**src/rtl/lfsr_pkg.sv**
```systemverilog
// Shared constants and helpers for the LFSR hex generator.
package lfsr_pkg;

    // Widest LFSR supported; parity helper works on this many bits.
    localparam int unsigned MAX_WIDTH = 32;

    // Active-low seven-segment patterns {g,f,e,d,c,b,a}, indexed by nibble value.
    localparam logic [15:0][6:0] SEG_LUT = {
        7'h0E, 7'h06, 7'h21, 7'h46,  // F E D C
        7'h03, 7'h08, 7'h10, 7'h00,  // B A 9 8
        7'h78, 7'h02, 7'h12, 7'h19,  // 7 6 5 4
        7'h30, 7'h24, 7'h79, 7'h40   // 3 2 1 0
    };

    // Default tap masks for the shift-right Fibonacci form.
    localparam logic [3:0]  TAPS_W4  = 4'h3;
    localparam logic [7:0]  TAPS_W8  = 8'h1D;
    localparam logic [15:0] TAPS_W16 = 16'h002D;
    localparam logic [31:0] TAPS_W32 = 32'h000000C5;

    // XOR of every state bit selected by the tap mask.
    function automatic logic lfsr_parity(input logic [MAX_WIDTH-1:0] s,
                                         input logic [MAX_WIDTH-1:0] mask);
        return ^(s & mask);
    endfunction

endpackage

```
**src/rtl/hex7seg.sv**
```systemverilog
// Nibble to active-low seven-segment decoder.
module hex7seg
    import lfsr_pkg::*;
(
    input  logic [3:0] nibble,
    output logic [6:0] seg
);

    // Table lookup; segment order {g,f,e,d,c,b,a}.
    always_comb begin
        seg = SEG_LUT[nibble];
    end

endmodule

```
**src/rtl/lfsr_hex_gen.sv**
```systemverilog
// Fibonacci LFSR with run/hold, seed load, period measurement and hex display.
module lfsr_hex_gen
    import lfsr_pkg::*;
#(
    parameter int unsigned      WIDTH = 8,
    parameter logic [WIDTH-1:0] TAPS  = TAPS_W8,
    parameter logic [WIDTH-1:0] SEED  = 1
) (
    input  logic                    clk,
    input  logic                    reset,
    input  logic                    en,
    input  logic                    load,
    input  logic [WIDTH-1:0]        seed_in,
    output logic [WIDTH-1:0]        state,
    output logic [7*(WIDTH/4)-1:0]  hex,
    output logic                    wrap,
    output logic [WIDTH-1:0]        period,
    output logic                    period_valid
);

    localparam int unsigned NDIG = WIDTH / 4;
    localparam logic [WIDTH-1:0] ALL_ONES = '1;
    localparam logic [WIDTH-1:0] ONE      = WIDTH'(1);

    logic [WIDTH-1:0] state_q, state_d;
    logic [WIDTH-1:0] seed_q, seed_d;
    logic [WIDTH-1:0] cnt_q, cnt_d;
    logic [WIDTH-1:0] period_q, period_d;
    logic             valid_q, valid_d;
    logic             wrap_q, wrap_d;

    logic             fb;
    logic [WIDTH-1:0] step_state;
    logic [WIDTH-1:0] load_seed;

    // Feedback bit and the shifted-right successor state.
    always_comb begin
        fb         = lfsr_parity(MAX_WIDTH'(state_q), MAX_WIDTH'(TAPS));
        step_state = {fb, state_q[WIDTH-1:1]};
        // All-zero seed would lock the register up, so substitute 1.
        load_seed  = (seed_in == '0) ? ONE : seed_in;
    end

    // Next-state: load beats step beats hold; reset handled in the register.
    always_comb begin
        state_d  = state_q;
        seed_d   = seed_q;
        cnt_d    = cnt_q;
        period_d = period_q;
        valid_d  = valid_q;
        wrap_d   = 1'b0;
        if (load) begin
            state_d  = load_seed;
            seed_d   = load_seed;
            cnt_d    = '0;
            period_d = '0;
            valid_d  = 1'b0;
        end else if (en) begin
            state_d = step_state;
            if (step_state == seed_q) begin
                wrap_d   = 1'b1;
                period_d = (cnt_q == ALL_ONES) ? ALL_ONES : cnt_q + ONE;
                valid_d  = 1'b1;
                cnt_d    = '0;
            end else begin
                // Saturating guard; unreachable with a maximal tap set.
                cnt_d = (cnt_q == ALL_ONES) ? ALL_ONES : cnt_q + ONE;
            end
        end
    end

    // State registers with synchronous active-high reset.
    always_ff @(posedge clk) begin
        if (reset) begin
            state_q  <= SEED;
            seed_q   <= SEED;
            cnt_q    <= '0;
            period_q <= '0;
            valid_q  <= 1'b0;
            wrap_q   <= 1'b0;
        end else begin
            state_q  <= state_d;
            seed_q   <= seed_d;
            cnt_q    <= cnt_d;
            period_q <= period_d;
            valid_q  <= valid_d;
            wrap_q   <= wrap_d;
        end
    end

    // Drive outputs straight from the registers.
    always_comb begin
        state        = state_q;
        wrap         = wrap_q;
        period       = period_q;
        period_valid = valid_q;
    end

    // One decoder per nibble of the current state.
    for (genvar k = 0; k < NDIG; k++) begin : g_digit
        hex7seg u_hex7seg (
            .nibble (state_q[4*k +: 4]),
            .seg    (hex[7*k +: 7])
        );
    end

endmodule
```
**config.mk**
```make
export PLATFORM = ihp-sg13g2
export DESIGN_NAME = lfsr_hex_gen
export DESIGN_NICKNAME = d
export VERILOG_FILES = /design/src/rtl/lfsr_pkg.sv /design/src/rtl/hex7seg.sv /design/src/rtl/lfsr_hex_gen.sv
export SDC_FILE = /design/constraint.sdc
export NUM_CORES = 1
export LEC_CHECK = 0
export BUFFER_PORTS_ARGS = -buffer_cell sg13g2_buf_2
export CAP_MARGIN = 20
export CORE_MARGIN = 25
export CORE_UTILIZATION = 58
export CTS_CLUSTER_DIAMETER = 50
export DETAILED_ROUTE_END_ITERATION = 8
export PLACE_DENSITY = 0.81
export SYNTH_ARGS = -nofsm -noshare
export SYNTH_HDL_FRONTEND = slang
export SYNTH_SLANG_ARGS = --single-unit
```
**constraint.sdc**
```tcl
create_clock -name clk -period 1.5 [get_ports clk]
set_input_delay 0.075 -clock clk [delete_from_list [all_inputs] [get_ports clk]]
set_output_delay 0.075 -clock clk [all_outputs]
set_load 0.02 [all_outputs]
```
==> out/qor.csv, run 1 <==
stage,metric,value,unit
status,status,"complete, no violations",
layout,syn_to_final_growth,15.2,%
global_route,grt_first_pass_wirelength,16.0,mm
worst_setup_path,slowest_delay,0.26,ns
clocking,cts_tree,built,
detailed_routing,routed-wl-metal4,161,microns
logic_synthesis,yosysTopAreaCellShare,44.7,%
global_route,grt-busiest-layer,Metal2,
timing,rsz0062_at_grt,no,
timing,tightest_slew,0.403,ns
clocking,cts_buffer_depth,2,
worst_setup_path,worstPathArrival,1.44,ns
clocking,root_buffer,buf_4,
logic_synthesis,synth_cell_types,37,
global_route,antenna_found_initial,0,
layout,final_cell_mix,"dfrbpq_1 (48), tiehi (48), buf_2 (45)",
clocking,cts.sinks,48,
clocking,cts_made_buffers,9,
global_route,grt_max_degree,9,
worst_setup_path,crit_slowest_cell,dfrbpq_1,
logic_synthesis,synthTopCellsByArea,"dfrbpq_1 (45%), a21oi_1 (5.3%), mux2_1 (4.5%)",
flow_run,cap_violations,0,
floorplan,dieWidth,145,microns
worst_setup_path,path_depth,6,
placed_design,gp_congestion,0.503,
layout,stdcell_count,423,
worst_setup_path,worstSetupStartpointType,register,
clocking,cts_setup_buffers,0,
detailed_routing,wl_per_cell,23.3,microns
timing,maxSlewViolCount,0,
timing,tns,0,ns
timing,finalHoldViolCount,0,
placed_design,placed_cells,414,
worst_hold_path,min_delay_path_depth,3,
global_route,metal3_usage,9.81,%
timing,min_period_over_period,89.6,%
clocking,cts-htree-levels,3,
worst_hold_path,min_path_type,input pin to register,
logic_synthesis,yosysTopAreaCell,dfrbpq_1,
timing,setup_viol,0,
layout,drive_gt1_share,16.1,%
detailed_routing,drt-pass1-iter-count,4,
global_route,grtUsagemetal2,16.9,%
pwr,powerDensity,449,nW/um^2
worst_setup_path,required,1.60,ns
detailed_routing,vias,2470,
detailed_routing,wl_metal3,4.39,mm
logic_synthesis,synth-seq-cells,48,
global_route,metal4_usage,0,%
floorplan,start_util,61.4,%
placed_design,placed_area,5930,sq um
pwr,leakage,185,nW
layout,nets,437,
clocking,clkSlewWorstSetupHoldPaths,0.05,ns
timing,fin_crit,1.34,ns
logic_synthesis,yosysWarnings,1,
worst_setup_path,ff2ff_path_depth,6,
floorplan,dieArea,21100,sq um
worst_setup_path,crit_fanout,8,
detailed_routing,via_per_inst,5.84,
global_route,track_usage,6.47,%
timing,fin_skew,0.00607,ns
logic_synthesis,syn_area_per_cell,16.6,sq um
floorplan,num_tap_cells,0,
detailed_routing,drc_errors,0,
pwr,irDropWorstVdd,5.52,mV
clocking,cts_hold_buf,0,
worst_setup_path,critPathTopFamily,XOR/XNOR gates,
floorplan,die_h,145,microns
floorplan,rows,24,
logic_synthesis,synth_cells,317,
clocking,clk_latency,0.23,ns
worst_setup_path,cp-end-kind,register,
logic_synthesis,synth_area,5260,sq um
global_route,overflow,0,
layout,fin_util,70.7,%
timing,slew_headroom,83.9,%
placed_design,io_buffers,43,
detailed_routing,routed_wirelength,9.86,mm
worst_setup_path,cp_num_buf_inv,1,
timing,fmax,744,MHz
layout,diodes,0,
detailed_routing,final_antenna_net_count,0,
detailed_routing,drt-metal2-wl,5.31,mm
layout,final_area,6060,sq um
global_route,grt_pass1_vias,2546,
floorplan,io_pins,44,
placed_design,place_hpwl,7.66,mm
worst_setup_path,path_cells,xnor2_1 > xor2_1 > mux2_2 > buf_1 > and4_1 > nor3_2,
layout,fillers,412,
logic_synthesis,synth-main-ff-cell,dfrbpq_1,
clocking,cts_resized,0,
logic_synthesis,synth_seq_area_share,44.7,%
floorplan,fp.coreArea,8580,sq um
timing,drv_fanout,0,
detailed_routing,drtIter0Drc,216,
worst_setup_path,crit_type,register to register,
-- Yosys cell counts, types with 3 or more instances --
cell,n
a21o_1,5
a21oi_1,31
and2_1,6
and3_1,4
and4_1,8
buf_1,10
buf_2,4
buf_4,6
buf_8,4
dfrbpq_1,48
inv_1,5
mux2_1,13
mux2_2,6
nand2_1,23
nand2b_1,15
nand3_1,13
nand4_1,8
nor2_1,20
nor3_1,14
nor3_2,3
nor4_1,5
o21ai_1,25
or2_1,6
or4_1,3
xnor2_1,8
xor2_1,9
-- state kept, by name, summed over array words and instances, names as in the netlist --
signal                 cells
period                     8
period_valid               1
seed_q                     8
cnt_q                      8
wrap                       1
g_digit.u_hex7seg.seg     14
state                      8
-- power by group --
part	total [mW]	internal, mW	switching, mW
clock network	0.484	0.221	0.263
registers	1.82	1.80	0.0282
logic	0.417	0.168	0.249
total	2.72	2.18	0.540
-- tightest hold or removal path: cells and delay by family --
kind            cells  cell delay (ns)
buf+inv             1             0.07
compound gates      1             0.05
simple gates        1             0.04
-- per-stage QoR --
stage,worst slack [ns],hold WS [ns],power (mW)
floorplan,0.296,0.185,2.16
global placement,0.255,0.283,2.24
detailed placement,0.184,0.280,2.26
CTS,0.160,0.0365,2.74
global route,0.0384,0.0385,2.84
finish,0.156,0.0482,2.72
-- metal layers --
layer | part of all wire (%) | vias to the layer above
Metal1 | - | 1324
Metal2 | 54 | 1106
Metal3 | 45 | 40
Metal4 | 1.6 | 0
Metal5 | 0 | -
-- kinds of logic after synthesis --
kind of cell	Yosys count	synth area share, %
AO/OA/AOI/OAI	65	11.8
XOR/XNOR	17	4.69
buffers and inverters	29	6.03
other	1	0.138
flip-flops	48	44.7
multiplexers	20	7.48
AND/OR/NAND/NOR	137	25.2
-- worst paths after layout --
check	startpoint	end	slack, ns
worst max-delay path	state[3]$_SDFFE_PP0P_	period[1]$_SDFFE_PP0P_	0.16
worst min-delay path	seed_in[4]	seed_q[4]$_SDFFE_PP0P_	0.05
worst max register to register	state[3]$_SDFFE_PP0P_	period[1]$_SDFFE_PP0P_	0.16
worst min register to register	period_valid$_SDFFE_PP0P_	period_valid$_SDFFE_PP0P_	0.29
-- final cells by class --
class,count,area (sq um),share of cell area [%]
tie,48,348,5.75
timing repair buffer,74,619,10.2
multi-input combinational,239,2590,42.7
sequential,48,2350,38.8
clock buffer,9,131,2.15
inverter,5,27.2,0.449
Note: power is estimated with default switching activity, not from simulation.
==> run 2: changes to the inputs <==
- CORE_MARGIN: 25 -> 20
- CORE_UTILIZATION: 58 -> 55
- PLACE_DENSITY: 0.81 -> 0.84
- SYNTH_HIERARCHICAL: default -> 1
==> out/qor.csv, run 2 <==
stage,metric,value,unit,change
timing,finalHoldViolCount,0,,unchanged
detailed_routing,wl_per_cell,19.8,microns,was 23.3 microns
placed_design,io_buffers,43,,unchanged
worst_setup_path,critPathMostFrequentCell,xnor2_1,,
status,status,"complete, no violations",,unchanged
detailed_routing,vias,1993,,"was 2,470"
worst_setup_path,crit_fanout,8,,unchanged
logic_synthesis,syn_area_per_cell,15.1,sq um,was 16.6 sq um
clocking,clk_latency,0.22,ns,was 0.23 ns
logic_synthesis,synth-seq-cells,34,,was 48
pwr,comb_power_share,14.4,%,was 15.3%
layout,syn_to_final_growth,18.1,%,was 15.2%
floorplan,num_tap_cells,0,,unchanged
timing,drv_fanout,0,,unchanged
layout,layout_commonest_cell,buf_2,,
timing,rsz0062_at_grt,no,,unchanged
timing,min_period_over_period,88.2,%,was 89.6%
clocking,cts-htree-levels,3,,unchanged
worst_setup_path,cp-end-kind,register,,unchanged
floorplan,start_util,59.6,%,was 61.4%
detailed_routing,routed_wirelength,7.23,mm,was 9.86 mm
clocking,cts_setup_buffers,0,,unchanged
worst_setup_path,cp_num_buf_inv,2,,was 1
global_route,grt_pass1_vias,2116,,"was 2,546"
floorplan,die_h,126,microns,was 145 microns
logic_synthesis,synth_area,4040,sq um,was 5260 sq um
detailed_routing,wl_metal3,3.31,mm,was 4.39 mm
clocking,cts_resized,0,,unchanged
logic_synthesis,synth_cell_types,32,,was 37
timing,slew_headroom,86.2,%,was 83.9%
global_route,overflow,0,,unchanged
clocking,root_buffer,buf_4,,unchanged
pwr,powerDensity,422,nW/um^2,was 449 nW/um^2
worst_setup_path,crit_slowest_cell,dfrbpq_1,,unchanged
placed_design,place_hpwl,5.78,mm,was 7.66 mm
clocking,cts_made_buffers,9,,unchanged
worst_setup_path,required,1.61,ns,was 1.60 ns
worst_setup_path,crit_type,register to register,,unchanged
floorplan,dieWidth,126,microns,was 145 microns
global_route,antenna_found_initial,0,,unchanged
clocking,cts_hold_buf,0,,unchanged
layout,regArea,1670,sq um,was 2350 sq um
pwr,irDropWorstVdd,2.80,mV,was 5.52 mV
timing,fin_crit,1.32,ns,was 1.34 ns
detailed_routing,drtIter0Drc,113,,was 216
logic_synthesis,synthTopCellsByArea,"dfrbpq_1 (41%), o21ai_1 (8.3%), a21oi_1 (6.7%)",,"was dfrbpq_1 (45%), a21oi_1 (5.3%), mux2_1 (4.5%)"
layout,fillers,362,,was 412
timing,setup_viol,0,,unchanged
logic_synthesis,yosysWarnings,5,,was 1
logic_synthesis,synth-main-ff-cell,dfrbpq_1,,unchanged
worst_setup_path,path_cells,xnor2_1 > xnor2_1 > xnor2_1 > or3_1 > buf_1 > buf_1 > nand2_1,,was xnor2_1 > xor2_1 > mux2_2 > buf_1 > and4_1 > nor3_2
detailed_routing,via_per_inst,5.45,,was 5.84
worst_hold_path,min_path_type,input pin to register,,unchanged
layout,final_cell_mix,"buf_2 (43), o21ai_1 (37), dfrbpq_1 (34), tiehi (34), a21oi_1 (30)",,"was dfrbpq_1 (48), tiehi (48), buf_2 (45)"
clocking,clkSlewWorstSetupHoldPaths,0.04,ns,was 0.05 ns
worst_setup_path,slowest_delay,0.25,ns,was 0.26 ns
pwr,leakage,145,nW,was 185 nW
logic_synthesis,yosys.area_share.simple,25.0,%,was 25.2%
timing,tns,0,ns,unchanged
detailed_routing,drt-metal2-wl,3.72,mm,was 5.31 mm
timing,fin_skew,0.00403,ns,was 0.00607 ns
floorplan,fp.coreArea,6780,sq um,was 8580 sq um
layout,fin_util,70.4,%,was 70.7%
worst_setup_path,worstPathArrival,1.43,ns,was 1.44 ns
placed_design,gp_congestion,0.511,,was 0.503
floorplan,dieArea,15800,sq um,"was 21,100 sq um"
detailed_routing,drc_errors,0,,unchanged
logic_synthesis,synth_cells,268,,was 317
floorplan,rows,21,,was 24
logic_synthesis,ys_top_cells_by_count,"o21ai_1 (37), dfrbpq_1 (34), a21oi_1 (30)",,"was dfrbpq_1 (48), a21oi_1 (31), o21ai_1 (25)"
pwr,clkPwrFrac,22.6,%,was 17.8%
logic_synthesis,yosysTopAreaCellShare,41.2,%,was 44.7%
flow_run,cap_violations,0,,unchanged
pwr,switchingPower,0.414,mW,was 0.540 mW
layout,drive_gt1_share,16.7,%,was 16.1%
layout,nets,374,,was 437
floorplan,io_pins,44,,unchanged
logic_synthesis,yosysTopAreaCell,dfrbpq_1,,unchanged
timing,maxSlewViolCount,0,,unchanged
pwr,p_sw_share,20.6,%,was 19.8%
clocking,cts_tree,built,,unchanged
timing,fmax,756,MHz,was 744 MHz
pwr,p_seq_share,63.0,%,was 66.9%
detailed_routing,routed-wl-metal4,204,microns,was 161 microns
layout,diodes,0,,unchanged
global_route,grt_first_pass_wirelength,11.9,mm,was 16.0 mm
logic_synthesis,synthXorXnorAreaFrac,5.39,%,was 4.69%
logic_synthesis,synth_comb_area_leader,simple AND/OR/NAND/NOR gates,,unchanged
timing,tightest_slew,0.347,ns,was 0.403 ns
logic_synthesis,synth_seq_area_share,41.2,%,was 44.7%
worst_setup_path,worstSetupStartpointType,register,,unchanged
layout,multiInputGateArea,2100,sq um,was 2590 sq um
logic_synthesis,synth.area.mux_share,4.17,%,was 7.48%
global_route,grt_max_degree,9,,unchanged
clocking,cts.sinks,34,,was 48
detailed_routing,final_antenna_net_count,0,,unchanged
logic_synthesis,synth_compound_area_share,17.3,%,was 11.8%
clocking,cts_buffer_depth,2,,unchanged
logic_synthesis,yosysMostFrequentCell,o21ai_1,,was dfrbpq_1
worst_setup_path,critPathTopFamily,XOR/XNOR gates,,unchanged
global_route,track_usage,6.65,%,was 6.47%
pwr,power.internal,1.60,mW,was 2.18 mW
detailed_routing,drt-pass1-iter-count,4,,unchanged
[run 2: changes by cell type after synthesis, moves of 6 or more]
cell / change
dfrbpq_1: -14
o21ai_1: +12
and2_1: +10
mux2_1: -8
nand3_1: -8
nor3_1: -8
nor2b_1: +7
nand4_1: -6
[run 2: worst reg2reg max path, delay by kind of cell (launching register included)]
kind          cells  stage delay, ns
simple gates      2            0.20
buf+inv           2            0.29
xor+xnor          3            0.47
flops             1            0.25
[run 2: power groups by stage]
| stage | Clock (mW) | Sequential, mW | Combinational, mW |
|---|---|---|---|
| floorplan | 0 | 1.29 | 0.208 |
| global placement | 0 | 1.28 | 0.285 |
| detailed placement | 0 | 1.28 | 0.288 |
| CTS | 0.467 | 1.27 | 0.290 |
| global route | 0.506 | 1.27 | 0.319 |
| finish | 0.456 | 1.27 | 0.289 |
[run 2: final timing paths]
| path | startpoint | endpoint | slack (ns) | depth (start not counted) |
|---|---|---|---|---|
| worst max-delay path | state[4]$_SDFFE_PP0P_ | period_valid$_SDFFE_PP0P_ | 0.18 | 7 |
| worst max register to register | state[4]$_SDFFE_PP0P_ | period_valid$_SDFFE_PP0P_ | 0.18 | 7 |
| worst min register to register | period_valid$_SDFFE_PP0P_ | period_valid$_SDFFE_PP0P_ | 0.29 | 2 |
| worst min-delay path | load | seed_q[0]$_SDFFE_PP1P_ | 0.03 | 2 |
[run 2: through the flow]
step | power (mW) | setup slack, ns | area [sq um] | hold WS (ns) | instances
5_1_grt | 2.10 | 0.0311 | 4780 | 0.0159 | 366
4_1_cts | 2.03 | 0.159 | 4780 | 0.0143 | 366
3_5_place_dp | 1.57 | 0.182 | 4610 | 0.261 | 351
6_report | 2.02 | 0.178 | 4780 | 0.0290 | 366
3_3_place_gp | 1.57 | 0.250 | 4610 | 0.260 | 351
2_1_floorplan | 1.50 | 0.300 | 4280 | 0.128 | 301
[run 2: area by class of cell]
| class | count | share of cell area, % |
|---|---|---|
| inverter | 6 | 0.684 |
| clock inverter | 6 | 0.684 |
| timing repair buffer | 68 | 12.0 |
| clock buffer | 9 | 2.74 |
| sequential | 34 | 34.9 |
| tie | 34 | 5.17 |
| multi-input combinational | 209 | 43.9 |
[run 2: kinds of logic (layout without fill, tap and decap cells)]
kind of cell | after synthesis | after routing
AND/OR/NAND/NOR | 111 | 111
AO/OA/AOI/OAI | 75 | 75
flip-flops | 34 | 34
buffers and inverters | 24 | 89
XOR/XNOR | 15 | 15
multiplexers | 8 | 8
other | 1 | 34
[run 2: layer usage]
metal	share of wire (%)	track usage, %
Metal3	46	10.7
Metal4	2.8	0.269
Metal2	51	16.4
Metal5	0	0
==> run 3: changes to the inputs <==
- CORE_UTILIZATION: 55 -> 40
- PLACE_DENSITY: 0.84 -> 0.65
- SKIP_LAST_GASP: default -> 1
==> out/qor.csv, run 3 (synthesis gave the netlist of run 2 again) <==
stage,metric,value,unit,change
global_route,grt_first_pass_wirelength,12.0,mm,was 11.9 mm
detailed_routing,routed-wl-metal4,89,microns,was 204 microns
placed_design,place_ws,0.212,ns,was 0.182 ns
layout,final_cell_mix,"buf_2 (43), o21ai_1 (37), dfrbpq_1 (34), tiehi (34), a21oi_1 (30)",,unchanged
clocking,cts-htree-levels,3,,unchanged
floorplan,io_pins,44,,unchanged
placed_design,io_buffers,43,,unchanged
layout,fillers,585,,was 362
detailed_routing,wl_metal3,3.53,mm,was 3.31 mm
clocking,cts_buffer_depth,2,,unchanged
floorplan,dieWidth,141,microns,was 126 microns
layout,nets,376,,was 374
timing,slew_headroom,92.3,%,was 86.2%
timing,tns,0,ns,unchanged
worst_setup_path,required,1.42,ns,was 1.61 ns
floorplan,die_h,141,microns,was 126 microns
timing,setup_viol,0,,unchanged
timing,fin_skew,0.00387,ns,was 0.00403 ns
flow_run,cap_violations,0,,unchanged
worst_setup_path,cp-end-kind,output port,,was register
worst_hold_path,min_path_type,input pin to register,,unchanged
clocking,root_buffer,buf_4,,unchanged
worst_setup_path,crit_fanout,8,,unchanged
worst_setup_path,crit_type,register to output port,,was register to register
clocking,clkSlewWorstSetupHoldPaths,0.04,ns,about the same
clocking,cts.sinks,34,,unchanged
detailed_routing,drt-pass1-iter-count,4,,unchanged
clocking,cts_setup_buffers,0,,unchanged
detailed_routing,drtIter0Drc,66,,was 113
detailed_routing,via_per_inst,5.52,,was 5.45
timing,fin_crit,1.38,ns,was 1.32 ns
global_route,track_usage,5.43,%,was 6.65%
floorplan,rows,25,,was 21
placed_design,place_hpwl,5.88,mm,was 5.78 mm
timing,maxSlewViolCount,0,,unchanged
timing,tightest_slew,0.194,ns,was 0.347 ns
timing,min_period_over_period,92.2,%,was 88.2%
global_route,antenna_found_initial,0,,unchanged
pwr,irDropWorstVdd,2.54,mV,was 2.80 mV
detailed_routing,drc_errors,0,,unchanged
timing,finalWorstSetupSlack,0.118,ns,was 0.178 ns
layout,fin_util,50.5,%,was 70.4%
status,status,"complete, no violations",,unchanged
floorplan,fp.coreArea,9480,sq um,was 6780 sq um
timing,drv_fanout,0,,unchanged
worst_setup_path,worstPathArrival,1.31,ns,was 1.43 ns
timing,rsz0062_at_grt,no,,unchanged
detailed_routing,vias,2031,,"was 1,993"
layout,stdcell_count,368,,was 366
layout,drive_gt1_share,16.6,%,was 16.7%
layout,layout_commonest_cell,buf_2,,unchanged
floorplan,dieArea,19700,sq um,"was 15,800 sq um"
clocking,cts_resized,0,,unchanged
clocking,cts_hold_buf,0,,unchanged
global_route,grt_pass1_vias,2109,,"was 2,116"
timing,finalHoldViolCount,0,,unchanged
placed_design,gp_congestion,0.495,,was 0.511
detailed_routing,wl_per_cell,20.2,microns,was 19.8 microns
clocking,cts_tree,built,,unchanged
pwr,powerDensity,419,nW/um^2,was 422 nW/um^2
global_route,overflow,0,,unchanged
timing,fmax,723,MHz,was 756 MHz
detailed_routing,routed_wirelength,7.44,mm,was 7.23 mm
layout,syn_to_final_growth,18.5,%,was 18.1%
clocking,cts_made_buffers,9,,unchanged
detailed_routing,drt-metal2-wl,3.82,mm,was 3.72 mm
placed_design,placed_cells,353,,was 351
detailed_routing,final_antenna_net_count,0,,unchanged
global_route,grt_max_degree,9,,unchanged
floorplan,num_tap_cells,0,,unchanged
pwr,leakage,310,nW,was 145 nW
worst_setup_path,worstSetupStartpointType,register,,unchanged
layout,diodes,0,,unchanged
clocking,clk_latency,0.22,ns,about the same
floorplan,start_util,42.6,%,was 59.6%
==> run 3: stage by stage <==
| stage | cell area [sq um] | hold slack, ns | total power [mW] |
|---|---|---|---|
| after detailed placement | 4630 | 0.281 | 1.58 |
| after global routing | 4790 | 0.0419 | 2.09 |
| after floorplan | 4280 | 0.128 | 1.50 |
| final | 4790 | 0.0509 | 2.01 |
| after global placement | 4630 | 0.281 | 1.58 |
| after CTS | 4790 | 0.0364 | 2.03 |
==> run 3: power breakdown <==
group,internal [mW],total (mW),switching [mW]
registers,1.25,1.27,0.0173
logic,0.120,0.294,0.174
clock network,0.231,0.444,0.212
total,1.60,2.01,0.404
==> run 3: final timing paths <==
check	from	end	slack, ns	depth (start not counted)
max	state[2]$_SDFFE_PP0P_	hex[3]	0.12	6
min reg2reg	period_valid$_SDFFE_PP0P_	period_valid$_SDFFE_PP0P_	0.29	2
min	seed_in[7]	state[7]$_SDFFE_PP0P_	0.05	3
max reg2reg	state[0]$_SDFFE_PP1P_	period[7]$_SDFFE_PP0P_	0.19	6
==> run 3: critical path, stage by stage (launching register included) <==
cell      delay (ns)
dfrbpq_1        0.23
buf_1           0.18
buf_1           0.20
nor2b_1         0.16
o21ai_1         0.09
o21ai_1         0.10
buf_2           0.13
==> run 3: layout make-up <==
cell class                 count  area (sq um)  area share (%)
timing repair buffer          70           586            12.2
clock buffer                   9           131            2.73
inverter                       6          32.7           0.682
multi-input combinational    209          2100            43.7
sequential                    34          1670            34.8
tie                           34           247            5.15
clock inverter                 6          32.7           0.682
==> run 3: per-layer routing <==
| layer | up-vias | global-route usage (%) | share of wire (%) |
|---|---|---|---|
| Metal3 | 26 | 9.24 | 47 |
| Metal4 | 0 | 0 | 1.2 |
| Metal1 | 1106 | - | - |
| Metal5 | - | 0 | 0 |
| Metal2 | 899 | 12.9 | 51 |
